File: src/rtl/pipeline_hazard_ctrl_if.sv
// Control bundle between the five-stage pipeline datapath and its hazard controller.
// The pipeline (master) reports hazards; the controller (slave) returns enables and flushes.
interface pipeline_hazard_ctrl_if #(
  parameter int CNT_W = 16
);
  logic             ihit;
  logic             dhit;
  logic             mem_op;
  logic             idex_memread;
  logic [4:0]       idex_rt;
  logic [4:0]       ifid_rs;
  logic [4:0]       ifid_rt;
  logic             ifid_uses_rt;
  logic             redirect;
  logic             halt_wb;
  logic             pc_WEN;
  logic             ifid_WEN;
  logic             idex_WEN;
  logic             exmem_WEN;
  logic             memwb_WEN;
  logic             ifid_flush;
  logic             idex_flush;
  logic             exmem_flush;
  logic             halted;
  logic [CNT_W-1:0] stall_cycles;

  modport master (
    output ihit, dhit, mem_op, idex_memread, idex_rt, ifid_rs, ifid_rt,
           ifid_uses_rt, redirect, halt_wb,
    input  pc_WEN, ifid_WEN, idex_WEN, exmem_WEN, memwb_WEN,
           ifid_flush, idex_flush, exmem_flush, halted, stall_cycles
  );

  modport slave (
    input  ihit, dhit, mem_op, idex_memread, idex_rt, ifid_rs, ifid_rt,
           ifid_uses_rt, redirect, halt_wb,
    output pc_WEN, ifid_WEN, idex_WEN, exmem_WEN, memwb_WEN,
           ifid_flush, idex_flush, exmem_flush, halted, stall_cycles
  );
endinterface

File: src/rtl/pipeline_hazard_ctrl.sv
// Stall/flush controller for the five-stage pipeline: fetch misses, data waits,
// load-use bubbles, MEM-stage redirects and halt drain, plus a saturating stall counter.
module pipeline_hazard_ctrl #(
  parameter int CNT_W = 16
) (
  input logic                    CLK,
  input logic                    nRST,
  pipeline_hazard_ctrl_if.slave  bus
);

  localparam logic [1:0] ST_RUN     = 2'd0;
  localparam logic [1:0] ST_MEMWAIT = 2'd1;
  localparam logic [1:0] ST_HALTED  = 2'd2;

  localparam logic [CNT_W-1:0] CNT_MAX = '1;

  // Packed control word: {pc, ifid, idex, exmem, memwb WEN, ifid, idex, exmem flush}
  localparam logic [7:0] CTL_HOLD     = 8'b00000_000;
  localparam logic [7:0] CTL_ADVANCE  = 8'b11111_000;
  localparam logic [7:0] CTL_REDIRECT = 8'b11111_111;
  localparam logic [7:0] CTL_LOADUSE  = 8'b00111_010;
  localparam logic [7:0] CTL_IMISS    = 8'b01111_100;

  logic [1:0]       r_state;
  logic [1:0]       w_next_state;
  logic [CNT_W-1:0] r_stall_cycles;
  logic             w_load_use;
  logic [7:0]       w_adv_ctl;
  logic [7:0]       w_ctl;
  logic             w_halted;

  assign w_load_use = bus.idex_memread && (bus.idex_rt != 5'd0) &&
                      ((bus.idex_rt == bus.ifid_rs) ||
                       (bus.ifid_uses_rt && (bus.idex_rt == bus.ifid_rt)));

  // Rules shared by RUN and the MEMWAIT release cycle: redirect, load-use, fetch miss.
  always_comb begin
    w_adv_ctl = CTL_ADVANCE;
    if (bus.redirect) begin
      w_adv_ctl = CTL_REDIRECT;
    end else if (w_load_use) begin
      w_adv_ctl = CTL_LOADUSE;
    end else if (!bus.ihit) begin
      w_adv_ctl = CTL_IMISS;
    end
  end

  always_comb begin
    w_ctl        = CTL_HOLD;
    w_halted     = 1'b0;
    w_next_state = r_state;
    if (nRST) begin
      case (r_state)
        ST_RUN: begin
          if (bus.halt_wb) begin
            w_next_state = ST_HALTED;
          end else if (bus.mem_op && !bus.dhit) begin
            w_next_state = ST_MEMWAIT;
          end else begin
            w_ctl = w_adv_ctl;
          end
        end
        ST_MEMWAIT: begin
          if (bus.dhit) begin
            w_ctl        = w_adv_ctl;
            w_next_state = ST_RUN;
          end
        end
        ST_HALTED: begin
          w_halted = 1'b1;
        end
        default: begin
          w_next_state = ST_RUN;
        end
      endcase
    end
  end

  always_ff @(posedge CLK) begin
    if (!nRST) begin
      r_state <= ST_RUN;
    end else begin
      r_state <= w_next_state;
    end
  end

  // Halted cycles are drain, not stalls, so they are excluded from the count.
  always_ff @(posedge CLK) begin
    if (!nRST) begin
      r_stall_cycles <= '0;
    end else if (!w_ctl[7] && (r_state != ST_HALTED) && (r_stall_cycles != CNT_MAX)) begin
      r_stall_cycles <= r_stall_cycles + 1'b1;
    end
  end

  assign bus.pc_WEN       = w_ctl[7];
  assign bus.ifid_WEN     = w_ctl[6];
  assign bus.idex_WEN     = w_ctl[5];
  assign bus.exmem_WEN    = w_ctl[4];
  assign bus.memwb_WEN    = w_ctl[3];
  assign bus.ifid_flush   = w_ctl[2];
  assign bus.idex_flush   = w_ctl[1];
  assign bus.exmem_flush  = w_ctl[0];
  assign bus.halted       = w_halted;
  assign bus.stall_cycles = r_stall_cycles;

endmodule

File: src/flat_wrapper.sv
// flat-port wrapper written by rule: the top's interface ports become plain ports
module pipeline_hazard_ctrl_flat 
#(
  parameter int CNT_W = 16
)
  (CLK, nRST, bus_ihit, bus_dhit, bus_mem_op, bus_idex_memread, bus_idex_rt, bus_ifid_rs, bus_ifid_rt, bus_ifid_uses_rt, bus_redirect, bus_halt_wb, bus_pc_WEN, bus_ifid_WEN, bus_idex_WEN, bus_exmem_WEN, bus_memwb_WEN, bus_ifid_flush, bus_idex_flush, bus_exmem_flush, bus_halted, bus_stall_cycles);
  pipeline_hazard_ctrl_if #(.CNT_W(CNT_W)) bus_i ();
  input logic CLK;
  input logic nRST;
  input wire logic [$bits(bus_i.ihit)-1:0] bus_ihit;
  input wire logic [$bits(bus_i.dhit)-1:0] bus_dhit;
  input wire logic [$bits(bus_i.mem_op)-1:0] bus_mem_op;
  input wire logic [$bits(bus_i.idex_memread)-1:0] bus_idex_memread;
  input wire logic [$bits(bus_i.idex_rt)-1:0] bus_idex_rt;
  input wire logic [$bits(bus_i.ifid_rs)-1:0] bus_ifid_rs;
  input wire logic [$bits(bus_i.ifid_rt)-1:0] bus_ifid_rt;
  input wire logic [$bits(bus_i.ifid_uses_rt)-1:0] bus_ifid_uses_rt;
  input wire logic [$bits(bus_i.redirect)-1:0] bus_redirect;
  input wire logic [$bits(bus_i.halt_wb)-1:0] bus_halt_wb;
  output wire logic [$bits(bus_i.pc_WEN)-1:0] bus_pc_WEN;
  output wire logic [$bits(bus_i.ifid_WEN)-1:0] bus_ifid_WEN;
  output wire logic [$bits(bus_i.idex_WEN)-1:0] bus_idex_WEN;
  output wire logic [$bits(bus_i.exmem_WEN)-1:0] bus_exmem_WEN;
  output wire logic [$bits(bus_i.memwb_WEN)-1:0] bus_memwb_WEN;
  output wire logic [$bits(bus_i.ifid_flush)-1:0] bus_ifid_flush;
  output wire logic [$bits(bus_i.idex_flush)-1:0] bus_idex_flush;
  output wire logic [$bits(bus_i.exmem_flush)-1:0] bus_exmem_flush;
  output wire logic [$bits(bus_i.halted)-1:0] bus_halted;
  output wire logic [$bits(bus_i.stall_cycles)-1:0] bus_stall_cycles;
  assign bus_i.ihit = bus_ihit;
  assign bus_i.dhit = bus_dhit;
  assign bus_i.mem_op = bus_mem_op;
  assign bus_i.idex_memread = bus_idex_memread;
  assign bus_i.idex_rt = bus_idex_rt;
  assign bus_i.ifid_rs = bus_ifid_rs;
  assign bus_i.ifid_rt = bus_ifid_rt;
  assign bus_i.ifid_uses_rt = bus_ifid_uses_rt;
  assign bus_i.redirect = bus_redirect;
  assign bus_i.halt_wb = bus_halt_wb;
  assign bus_pc_WEN = bus_i.pc_WEN;
  assign bus_ifid_WEN = bus_i.ifid_WEN;
  assign bus_idex_WEN = bus_i.idex_WEN;
  assign bus_exmem_WEN = bus_i.exmem_WEN;
  assign bus_memwb_WEN = bus_i.memwb_WEN;
  assign bus_ifid_flush = bus_i.ifid_flush;
  assign bus_idex_flush = bus_i.idex_flush;
  assign bus_exmem_flush = bus_i.exmem_flush;
  assign bus_halted = bus_i.halted;
  assign bus_stall_cycles = bus_i.stall_cycles;
  pipeline_hazard_ctrl #(.CNT_W(CNT_W)) u_core (.CLK(CLK), .nRST(nRST), .bus(bus_i));
endmodule
File: config.mk
export PLATFORM = asap7
export DESIGN_NAME = pipeline_hazard_ctrl_flat
export DESIGN_NICKNAME = d
export VERILOG_FILES = /design/src/rtl/pipeline_hazard_ctrl_if.sv /design/src/rtl/pipeline_hazard_ctrl.sv /design/src/flat_wrapper.sv
export SDC_FILE = /design/constraint.sdc
export NUM_CORES = 1
export LEC_CHECK = 0
export BUFFER_PORTS_ARGS = -buffer_cell BUFx2_ASAP7_75t_R
export CAP_MARGIN = 25
export CELL_PAD_IN_SITES_DETAIL_PLACEMENT = 1
export CELL_PAD_IN_SITES_GLOBAL_PLACEMENT = 2
export CORE_UTILIZATION = 27
export CORNER = TC
export CTS_CLUSTER_DIAMETER = 5
export CTS_CLUSTER_SIZE = 28
export DETAILED_ROUTE_END_ITERATION = 10
export GPL_TIMING_DRIVEN = 0
export PLACE_DENSITY = 0.87
export RECOVER_POWER = 50
export SLEW_MARGIN = 5
export SYNTH_ARGS = -nofsm -noshare
export SYNTH_HDL_FRONTEND = slang
export SYNTH_SLANG_ARGS = --single-unit
File: constraint.sdc
# times in ps, capacitances in fF
create_clock -name CLK -period 320 [get_ports CLK]
set_clock_uncertainty 10 [all_clocks]
set_input_delay 48 -clock CLK [delete_from_list [all_inputs] [get_ports CLK]]
set_output_delay 48 -clock CLK [all_outputs]
set_load 5 [all_outputs]
## Word-level counts from Yosys, hierarchy flattened

Cells that the tools add are included.

- Bits in registers: 18
- Bits of input ports: 24
- Output and inout port bits: 25
- Word-level logic and storage cells: 38

- Reductions and logical operators: 12
- Equality and inequality tests: 8
- Mux-type cells: 14
- Bitwise operators: 1
- Add/sub/neg operators: 1

Operator list:

| cell | count |
|---|---|
| 8-bit 2-to-1 mux | 7 |
| 16-bit by 1-bit adder with 16-bit output, second input constant | 1 |
| 16-bit != test, second input constant | 1 |
| 8-bit one-hot mux with 2 select lines | 1 |
| 5-bit equality test | 2 |
| 1-bit logical AND | 6 |
| 2-bit 2-to-1 mux | 3 |
| 2-bit one-hot mux with 3 select lines | 1 |
| 5-bit nonzero test | 1 |
| 2-bit != test, second input constant | 2 |
| 3-bit by 2-bit != test with 1-bit output, second input constant | 1 |
| 3-bit AND reduction | 1 |
| 2-bit by 1-bit equality test with 1-bit output, second input constant | 1 |
| 2-bit equality test, second input constant | 1 |
| 1-bit logical NOT | 2 |
| 2-bit logical NOT | 1 |
| 1-bit 2-to-1 mux | 2 |
| 1-bit logical OR | 1 |
| 1-bit inverter | 1 |

## Logic depth before layout (Yosys ltp)

Gate-level depths: netlist (run 1).

- Depth after elaboration: 13
- Depth in mapped cells: 9
- Mapped depth without buffers: 6

## Worst setup path after synthesis (run 1)

No wires, ideal clock.

- Path type: reg2reg
- Start point: reg u_core.r_stall_cycles[0] (netlist: u_core.bus.stall_cycles[0])
- End point: reg u_core.r_stall_cycles[12] (netlist: u_core.bus.stall_cycles[12])
- Data arrival time: 311.4 ps
- Required time: 289.8 ps
- Clock period less this slack: 341.5 ps
- Path slack: -21.5 ps
- Cell stages (with the launch flop): 9
- Library setup time: 20.2 ps
- Buffers on the path: 2
- Cell sequence: DFFHQNx1 -> OR5x1 -> OR5x1 -> BUFx3 -> OR3x1 -> BUFx6f -> AND5x1 -> NAND2x1 -> AND3x2

- Word-level cells in the longest chain between the ends: 2
- Elaborated cells between the ends (all ways): 3
- Those cells by class: add/sub (1); eq/ne (1); reduce/logical (1)

RTL lines:

| what | line | RTL |
|---|---|---|
| from (decl) | pipeline_hazard_ctrl.sv:26 | `logic [CNT_W-1:0] r_stall_cycles;` |
| from (signal assigned) | pipeline_hazard_ctrl.sv:92 | `r_stall_cycles <= r_stall_cycles + 1'b1;` |
| branches (longest 2 deep; another with 16-bit by 1-bit adder with 16-bit output) | n/a |  |

Several ways; the timed one is not identified.
A chain may end at the register's enable or synchronous reset.

## Final worst setup path (run 1)

- Start point: reg u_core.r_stall_cycles[4] (netlist: u_core.bus.stall_cycles[4])
- End point: reg u_core.r_stall_cycles[12] (netlist: u_core.bus.stall_cycles[12])

Same word-level chain as after synthesis.

==> results.py, run 1 <==
metrics = {
    "clock_tree": {
        "cts_buffers": 3,
        "clock_path_buffers": 2,
        "clock-sinks": 18,
        "cts_root_buffer": "BUFx2",
        "cts-htree-levels": 1,
        "clk_pin_slew_ps": 32,
        "worstSkewPairLatency_ps": 46,
        "cts_tree": "done",
    },
    "finish": {
        "nFillCells": 430,
        "finish.utilization": 0.394,
        "nets": 242,
        "n_antenna_cell": 0,
        "layout-drive-gt1-share": 0.461,
        "syn2layout_area_growth_pct": 39.5,
    },
    "detailed_routing": {
        "vias": 1533,
        "postRouteWirelength_um": 423,
        "post-route-drc-count": 0,
        "wire_per_inst_um": 1.54,
        "dr.pass1.iters": 3,
        "drt-initial-drc-count": 19,
        "ant_nets": 0,
        "vias_per_cell": 5.57,
    },
    "synthesis": {
        "synthCells": 152,
        "synth_common_cells": "INVx1 (22), AO21x1 (20), DFFHQNx1 (18), AND3x1 (16), NAND2x1 (11)",
        "syn_nets": 176,
        "netlist.top_cell.by_area": "DFFHQNx1",
        "synth-async-reset-ratio": 0,
        "yosysUniqueCellTypes": 25,
        "synth_top_area_frac": 0.295,
        "ys_ff_latch": 18,
        "netlist_area_um2": 17.8,
        "synth_most_common_cell": "INVx1",
        "yosys-top-cells-area": "DFFHQNx1 (30%), AO21x1 (9.8%), XNOR2x2 (9.0%), AND3x1 (7.9%), INVx1 (5.4%)",
        "syn-mean-instance-area_um2": 0.117,
        "seq_area_frac_synth": 0.295,
        "yosys_most_used_dff": "DFFHQNx1",
        "yosys_warnings": 1,
    },
    "run_status": {
        "status": "finished with violations",
        "violations": "negative setup slack",
    },
    "floorplan": {
        "die_h_um": 10.1,
        "fp-row-count": 29,
        "start_util": 0.282,
        "die-width_um": 10.1,
        "io_pins": 49,
        "die_area_um2": 102,
        "core_um2": 63.0,
    },
    "setup_path": {
        "arrival_ps": 369,
        "path_cells": "OR5x1, OR5x1, BUFx3, OR3x1, BUFx6f, AND5x2, NAND2x1, AND3x2",
        "slowest_stage": "OR5x1",
        "rr_worst_depth": 8,
        "max_stage_delay_ps": 62,
        "worstSetupEndpointType": "register",
        "crit_fanout": 5,
        "critPathKind": "register to register",
        "required_ps": 346,
        "cp-start-kind": "register",
        "crit_top_cell": "OR5x1",
    },
    "grt": {
        "grt_pass1_wl_um": 662,
        "grt_overflow": 0,
        "grt_max_degree": 11,
        "grt_use_total": 0.0503,
        "grt_pass1_vias": 1546,
    },
    "place": {
        "gp_congestion": 0.528,
        "io_buffers": 47,
        "dpl.hpwl_um": 323,
    },
    "power": {
        "vdd_drop_max_uv": 1200,
        "p_per_area_nw_per_um2": 6010,
        "p_leak_nw": 23.6,
    },
    "timing": {
        "finalHoldViolCount": 0,
        "finalMaxSlewViolations": 0,
        "slew_headroom": 0.807,
        "post-route-period-util": 1.07,
        "tightest_slew_ps": 61.6,
        "rsz0062_at_grt": "yes",
        "timing.fmax_mhz": 2920,
        "whs_ps": 14.6,
        "post-route-min-period_ps": 343,
        "setup_ws_ps": -22.8,
        "setup_viol": 14,
    },
    "job": {
        "maxCapViolCount": 0,
    },
    "min_path": {
        "min_path_cells": 3,
        "hold_class": "input port to register",
    },
}
[sequential cells by signal (all words and copies together), names as in the netlist]
signal / count
u_core.r_state: 2
u_core.bus.stall_cycles: 16
[final cells by class]
type / instances / area [um^2] / share of cell area
clock buffers: 4 / 0.335 / 0.0135
inverters: 22 / 0.962 / 0.0388
plain buffers: 11 / 0.889 / 0.0359
flip-flops and latches: 18 / 5.25 / 0.212
well taps: 58 / 1.69 / 0.0682
repair buffers: 61 / 4.62 / 0.186
multi-input cells: 101 / 11.1 / 0.446
[stage by stage]
stage | worst slack (ps) | power, mW | instance area, um^2 | std cells | TNS, ps
floorplan | -17.1 | 0.102 | 17.9 | 152 | -57.8
finish | -22.8 | 0.149 | 24.8 | 275 | -216
global placement | -30.7 | 0.114 | 23.1 | 257 | -319
global route | -33.4 | 0.153 | 24.8 | 275 | -375
detailed placement | -30.6 | 0.114 | 23.1 | 257 | -334
CTS | -25.4 | 0.150 | 23.9 | 267 | -230
[power by group]
group	switching, mW	total, mW	internal [mW]
combinational	0.0231	0.0431	0.0200
sequential	0.000757	0.0688	0.0681
clock	0.0218	0.0372	0.0154
total	0.0456	0.149	0.103
[path summary, 6_finish.rpt]
| check | from | end | slack [ps] |
|---|---|---|---|
| setup / recovery | u_core.bus.stall_cycles[4]$_SDFFE_PN0P_ | u_core.bus.stall_cycles[12]$_SDFFE_PN0P_ | -23 |
| hold / removal | bus_dhit | u_core.r_state[0]$_SDFFE_PN0P_ | 15 |
| setup reg to reg | u_core.bus.stall_cycles[4]$_SDFFE_PN0P_ | u_core.bus.stall_cycles[12]$_SDFFE_PN0P_ | -23 |
| hold reg to reg | u_core.bus.stall_cycles[10]$_SDFFE_PN0P_ | u_core.bus.stall_cycles[10]$_SDFFE_PN0P_ | 46 |
[routing by layer]
| layer | global-route usage | vias to the layer above | share of wire | wire length, um |
|---|---|---|---|---|
| M5 | 0.0148 | 0 | 0.031 | 13 |
| M3 | 0.0980 | 69 | 0.46 | 195 |
| M1 | - | 641 | - | - |
| M2 | 0.100 | 803 | 0.39 | 167 |
| M4 | 0.0328 | 20 | 0.11 | 47 |
| M6 | 0 | 0 | 0 | 0 |
| M7 | 0 | - | 0 | 0 |
[critical path, delay by kind of cell, from the launching register on]
family,cells,cell delay [ps]
AND/OR/NAND/NOR,6,213
flip-flops,1,59
buffers and inverters,2,49
[kinds of logic (layout without fill, tap and decap cells)]
logic type                after synthesis  after routing  share of synthesized area
and+or+nand+nor                        61             61                      0.345
buffers and inverters                  33             98                      0.104
AOI/OAI and AO/OA                      30             30                      0.165
DFF                                    18             18                      0.295
xor gates and xnor gates               10             10                     0.0902
[cell usage in the layout (no fill, tap or decap), types with 2 or more instances in the layout]
cell type  count
AND3x1        16
BUFx3         13
AO21x1        19
NOR2x1         7
AND2x2         4
OR5x1          4
AOI21x1        4
DFFHQNx1      18
INVx1         22
NOR3x1         2
AND5x1         2
BUFx2         61
AND4x1         4
NAND2x1       11
OA21x2         3
NAND3x1        4
XNOR2x2       10
[what timing repair did]
item | in CTS | in global routing
setup buffers | 4 | 8
hold buffers | 1 | 0
gates cloned | 1 | 0
hold endpoints to repair | 1 | 0
resized for setup | 1 | 3
setup endpoints to repair | 14 | 16
pin swaps | 5 | 7
Power figures use the tool's default switching activity.
==> run 2: changes to the inputs <==
--- a/config.mk
+++ b/config.mk
@@ -5,17 +5,18 @@
 export SDC_FILE = /design/constraint.sdc
 export NUM_CORES = 1
 export LEC_CHECK = 0
+export ABC_AREA = 1
 export BUFFER_PORTS_ARGS = -buffer_cell BUFx2_ASAP7_75t_R
 export CAP_MARGIN = 25
 export CELL_PAD_IN_SITES_DETAIL_PLACEMENT = 1
 export CELL_PAD_IN_SITES_GLOBAL_PLACEMENT = 2
-export CORE_UTILIZATION = 27
+export CORE_UTILIZATION = 31
 export CORNER = TC
 export CTS_CLUSTER_DIAMETER = 5
 export CTS_CLUSTER_SIZE = 28
 export DETAILED_ROUTE_END_ITERATION = 10
 export GPL_TIMING_DRIVEN = 0
-export PLACE_DENSITY = 0.87
+export PLACE_DENSITY = 0.89
 export RECOVER_POWER = 50
 export SLEW_MARGIN = 5
 export SYNTH_ARGS = -nofsm -noshare
==> results.py, run 2 <==
metrics = {
    "finish": {
        "largest_reg_flops": 16,
        "multi_input_area_um2": 17.7,
        "stdcell_count": 333,
        "n_antenna_cell": 0,
        "nets": 294,
        "seq_area_um2": 5.26,
        "syn2layout_area_growth_pct": 39.5,
        "finish.utilization": 0.446,
        "nFillCells": 521,
        "final_common_cell": "BUFx2",
        "layout_common_cells": "BUFx2 (51), INVx1 (35), OAI21x1 (20), BUFx3 (20), AOI21x1 (19)",
        "layout-drive-gt1-share": 0.498,
    },
    "setup_path": {
        "r2r-start": "u_core.r_state[0]$_SDFFE_PN0P_",
        "critPathKind": "register to primary output",
        "arrival_ps": 293,
        "r2r_slack_ps": -4,
        "crit_fanout": 4,
        "cp-start-kind": "register",
        "required_ps": 262,
        "rr_worst_depth": 12,
        "worstSetupEndpointType": "primary output",
        "r2r-end": "u_core.bus.stall_cycles[8]$_SDFFE_PN0P_",
        "critPathLaunch": "u_core.r_state[0]$_SDFFE_PN0P_",
    },
    "job": {
        "maxCapViolCount": 0,
    },
    "floorplan": {
        "fp-row-count": 32,
        "io_pins": 49,
        "start_util": 0.320,
        "die_h_um": 10.9,
        "core_um2": 76.5,
        "die-width_um": 10.9,
        "die_area_um2": 119,
    },
    "clock_tree": {
        "cts_tree": "done",
        "cts_root_buffer": "BUFx2",
        "cts-htree-levels": 1,
        "clock_path_buffers": 2,
        "cts_buffers": 3,
        "clock-sinks": 18,
        "worstSkewPairLatency_ps": 47,
        "clk_pin_slew_ps": 34,
        "hold_buffers": 0,
    },
    "timing": {
        "rsz0062_at_grt": "yes",
        "slew_headroom": 0.782,
        "setup_ws_ps": -30.5,
        "timing.fmax_mhz": 2850,
        "post-route-period-util": 1.10,
        "setup_viol": 13,
        "finalHoldViolCount": 0,
        "post-route-min-period_ps": 351,
        "tns_ps": -122,
        "tightest_slew_ps": 69.6,
        "finalMaxSlewViolations": 0,
    },
    "min_path": {
        "hp-start": "nRST",
        "hold_class": "input port to register",
        "min_path_cells": 2,
        "hold_end": "u_core.r_state[0]$_SDFFE_PN0P_",
    },
    "detailed_routing": {
        "post-route-drc-count": 0,
        "highest_layer": "M5",
        "vias_per_cell": 5.47,
        "drt-initial-drc-count": 18,
        "ant_nets": 0,
        "vias": 1820,
        "drt-m2-wl_um": 208,
        "wl_m3_um": 257,
        "dr.pass1.iters": 2,
        "routed-wl-m4_um": 30,
        "wire_per_inst_um": 1.55,
        "postRouteWirelength_um": 517,
    },
    "power": {
        "power_mw": 0.168,
        "p_per_area_nw_per_um2": 4930,
        "p_leak_nw": 33.0,
        "vdd_drop_max_uv": 1430,
    },
    "synthesis": {
        "seq_area_frac_synth": 0.214,
        "netlist.top_cell.by_area": "DFFHQNx1",
        "yosys.area_share.simple": 0.319,
        "synth_common_cells": "INVx1 (33), OAI21x1 (20), AOI21x1 (19), DFFHQNx1 (18)",
        "yosys.area_share.xor_xnor": 0.118,
        "synth_compound_area_frac": 0.228,
        "netlist_area_um2": 24.5,
        "yosys-top-cells-area": "DFFHQNx1 (21%), XOR2x2 (11%), NAND3x1 (10%), OAI21x1 (9.5%), AOI21x1 (9.1%)",
        "yosys_warnings": 1,
        "yosys_most_used_dff": "DFFHQNx1",
        "synth_comb_area_leader": "simple AND/OR/NAND/NOR gates",
        "synthAdderAreaFrac": 0,
        "syn-mean-instance-area_um2": 0.127,
        "synth_most_common_cell": "INVx1",
        "synth-async-reset-ratio": 0,
        "syn_nets": 217,
        "yosysUniqueCellTypes": 30,
        "synthCells": 193,
        "synth_top_area_frac": 0.214,
        "ys_ff_latch": 18,
    },
    "grt": {
        "grt_pass1_wl_um": 818,
        "grt_pass1_vias": 1879,
        "grt_overflow": 0,
        "grt_use_total": 0.0520,
        "grt_max_degree": 11,
    },
    "place": {
        "dpl.hpwl_um": 387,
        "io_buffers": 48,
        "place_ws_ps": -34.8,
        "gp_congestion": 0.519,
        "dp_cells": 305,
    },
    "run_status": {
        "violations": "negative setup slack",
        "status": "finished with violations",
    },
}
==> run 2: cell types whose count changed after synthesis, moves of 6 or more <==
cell     change
NAND3x1     +12
NAND2x1      -6
NOR2x1      +10
AOI21x1     +15
XNOR2x2      -9
AO21x1      -17
AND3x1      -12
OAI21x1     +20
INVx1       +11
XOR2x2      +17
==> run 2: layout make-up <==
class | count | area share
plain buffers | 8 | 0.0329
flip-flops and latches | 18 | 0.154
multi-input cells | 127 | 0.518
inverters | 40 | 0.0542
repair buffers | 72 | 0.178
well taps | 64 | 0.0546
clock buffers | 4 | 0.00854
==> run 2: repair_timing <==
action                                  in CTS  in global routing
endpoints found under the setup margin      21                 21
setup buffers                               15                  9
gates cloned                                 0                  2
gates resized for setup                     16                 15
pin swaps                                    9                 14
==> run 2: critical path: stages (launching register included) <==
cell      delay, ps
DFFHQNx1         70
INVx2            12
OR3x1            31
OAI21x1          17
AND3x1           29
BUFx6f           21
INVx3             7
OAI21x1          11
OA21x2           27
BUFx6f           19
==> run 2: worst max path at each step <==
| stage | end | cells past startpoint |
|---|---|---|
| after global placement | u_core.bus.stall_cycles[14]$_SDFFE_PN0P_ | 11 |
| after floorplan | u_core.bus.stall_cycles[14]$_SDFFE_PN0P_ | 11 |
| after global routing | bus_ifid_flush | 9 |
| after CTS | bus_ifid_flush | 9 |
| final | bus_ifid_flush | 9 |
| after detailed placement | u_core.bus.stall_cycles[14]$_SDFFE_PN0P_ | 11 |
==> run 2: stage by stage <==
stage	hold WS, ps	cell area [um^2]
floorplan	41.1	24.7
global placement	62.4	30.0
detailed placement	63.2	30.0
CTS	13.3	32.2
global route	12.5	34.2
finish	13.4	34.2
==> run 2: kinds of logic after synthesis <==
group | count (synthesis)
simple gates | 61
flops | 18
buf+inv | 48
xor+xnor | 18
compound gates | 48
==> run 2: where the power goes <==
part	switching (mW)	internal, mW
Sequential	0.00152	0.0683
Combinational	0.0354	0.0280
Clock	0.0225	0.0128
==> run 2: routing by layer <==
metal / vias up / global-route usage
M1: 756 / -
M2: 968 / 0.110
M3: 65 / 0.106
M4: 31 / 0.0217
M5: 0 / 0.0139
M6: 0 / 0
M7: - / 0
==> run 3: changes to the inputs <==
==> constraint.sdc (replaced) <==
# times in ps, capacitances in fF
create_clock -name CLK -period 320 [get_ports CLK]
set_clock_uncertainty 10 [all_clocks]
set_input_delay 32 -clock CLK [delete_from_list [all_inputs] [get_ports CLK]]
set_output_delay 32 -clock CLK [all_outputs]
set_load 5 [all_outputs]
==> results.py, run 3 (synthesis results as in run 2) <==
metrics = {
    "setup_path": {
        "crit_family": "flip-flops",
        "slowest_stage": "DFFHQNx1",
        "cp-start-kind": "register",
        "required_ps": 278,
        "path_cells": "INVx2, OR3x1, OAI21x1, AND3x1, BUFx6f, INVx3, OAI21x1, OA21x2, BUFx6f",
        "worst-path-buf-inv": 4,
        "crit_fanout": 4,
        "max_stage_delay_ps": 70,
        "arrival_ps": 291,
        "critPathKind": "register to primary output",
        "worstSetupEndpointType": "primary output",
    },
    "detailed_routing": {
        "drt-m2-wl_um": 200,
        "post-route-drc-count": 0,
        "dr.pass1.iters": 3,
        "wl_m3_um": 265,
        "vias": 1824,
        "ant_nets": 0,
        "drt-initial-drc-count": 23,
        "postRouteWirelength_um": 517,
        "vias_per_cell": 5.49,
        "wire_per_inst_um": 1.56,
        "routed-wl-m4_um": 33,
    },
    "place": {
        "dpl.hpwl_um": 387,
        "placed_area_um2": 30.0,
        "place_ws_ps": -34.8,
        "io_buffers": 48,
        "gp_congestion": 0.519,
    },
    "timing": {
        "finalMaxSlewViolations": 0,
        "rsz0062_at_grt": "yes",
        "setup_ws_ps": -12.9,
        "setup_viol": 14,
        "slew_headroom": 0.779,
        "tightest_slew_ps": 70.8,
        "post-route-period-util": 1.04,
        "tns_ps": -57.9,
        "timing.fmax_mhz": 3000,
        "post-route-min-period_ps": 333,
        "finalHoldViolCount": 0,
    },
    "grt": {
        "grt_overflow": 0,
        "grt_use_total": 0.0519,
        "grt_max_degree": 11,
        "grt_pass1_vias": 1890,
        "grt_pass1_wl_um": 817,
    },
    "clock_tree": {
        "cts_tree": "done",
        "clock-sinks": 18,
        "cts_buffers": 3,
        "clock_path_buffers": 2,
        "worstSkewPairLatency_ps": 47,
        "cts-htree-levels": 1,
        "clk_pin_slew_ps": 33,
        "cts_root_buffer": "BUFx2",
    },
    "finish": {
        "nets": 293,
        "layout_common_cells": "BUFx2 (53), INVx1 (35), OAI21x1 (20)",
        "stdcell_area_um2": 34.5,
        "largest_reg_flops": 16,
        "syn2layout_area_growth_pct": 40.8,
        "finish.utilization": 0.450,
        "final_common_cell": "BUFx2",
        "n_antenna_cell": 0,
        "layout-drive-gt1-share": 0.507,
    },
    "power": {
        "pwr-share-comb": 0.389,
        "p_leak_nw": 32.9,
        "swShare": 0.354,
        "internal_power_mw": 0.111,
        "vdd_drop_max_uv": 1610,
        "p_per_area_nw_per_um2": 4970,
        "p_seq_frac": 0.407,
        "net-switching-power_mw": 0.0607,
        "clockPowerShare": 0.204,
    },
    "floorplan": {
        "die_area_um2": 119,
        "die-width_um": 10.9,
        "io_pins": 49,
        "fp-row-count": 32,
        "start_util": 0.320,
        "die_h_um": 10.9,
        "core_um2": 76.5,
    },
    "run_status": {
        "violations": "negative setup slack",
        "status": "finished with violations",
    },
    "min_path": {
        "hold_class": "input port to register",
    },
    "job": {
        "maxCapViolCount": 0,
    },
}
-- run 3: changes by cell type in the layout (fill, tap and decap cells not counted), sizes merged --
cell	change
BUF	-1
-- run 3: path summary, 6_finish.rpt --
kind / startpoint / to / slack (ps) / depth (start not counted)
setup / recovery: u_core.r_state[0]$_SDFFE_PN0P_ / bus_ifid_flush / -13 / 9
setup reg to reg: u_core.r_state[0]$_SDFFE_PN0P_ / u_core.bus.stall_cycles[8]$_SDFFE_PN0P_ / -5 / 12
hold reg to reg: u_core.bus.stall_cycles[13]$_SDFFE_PN0P_ / u_core.bus.stall_cycles[13]$_SDFFE_PN0P_ / 65 / 3
hold / removal: nRST / u_core.bus.stall_cycles[15]$_SDFFE_PN0P_ / 2 / 2
-- run 3: repair_timing --
action | in CTS | in global routing
pin swaps | 5 | 19
endpoints found under the setup margin | 20 | 21
setup buffers | 14 | 6
cloned | 0 | 2
gates resized for setup | 12 | 21
hold buffers | 1 | 0
hold endpoints to repair | 1 | 0
-- run 3: area by class of cell --
class	instances	area, um^2
sequential	18	5.26
tap	64	1.87
multi-input combinational	127	18.1
clock buffer	4	0.292
buffer	8	1.09
timing repair buffer	71	6.01
fill	518	42.0
inverter	40	1.85
-- run 3: per-stage QoR --
step / total power [mW] / instances / hold slack [ps]
after floorplan: 0.112 / 193 / 25.1
after global placement: 0.126 / 305 / 54.9
after detailed placement: 0.126 / 305 / 55.7
after CTS: 0.166 / 324 / 0.885
after global routing: 0.177 / 332 / 0.925
final: 0.171 / 332 / 1.80
-- run 3: layer usage --
| metal | part of all wire | global-route usage | vias to the layer above |
|---|---|---|---|
| M3 | 0.51 | 0.107 | 74 |
| M7 | 0 | 0 | - |
| M6 | 0 | 0 | 0 |
| M5 | 0.035 | 0.0135 | 0 |
| M2 | 0.39 | 0.109 | 970 |
| M4 | 0.064 | 0.0217 | 27 |
| M1 | - | - | 753 |
-- run 3: power groups by stage --
stage	Clock [mW]	Combinational, mW	Sequential, mW
4_1_cts	0.0357	0.0602	0.0698
2_1_floorplan	0	0.0389	0.0735
3_5_place_dp	0	0.0524	0.0738
3_3_place_gp	0	0.0521	0.0738
6_report	0.0349	0.0667	0.0698
5_1_grt	0.0372	0.0697	0.0698
-- run 3: worst register-to-register path, stage by stage (launching register included) --
cell	delay, ps
DFFHQNx1	70
INVx2	12
OR3x1	31
OAI21x1	17
AND3x1	29
BUFx6f	21
INVx3	8
OAI21x1	10
BUFx3	23
AOI21x1	22
BUFx12	39
NAND3x1	19
AOI21x1	13
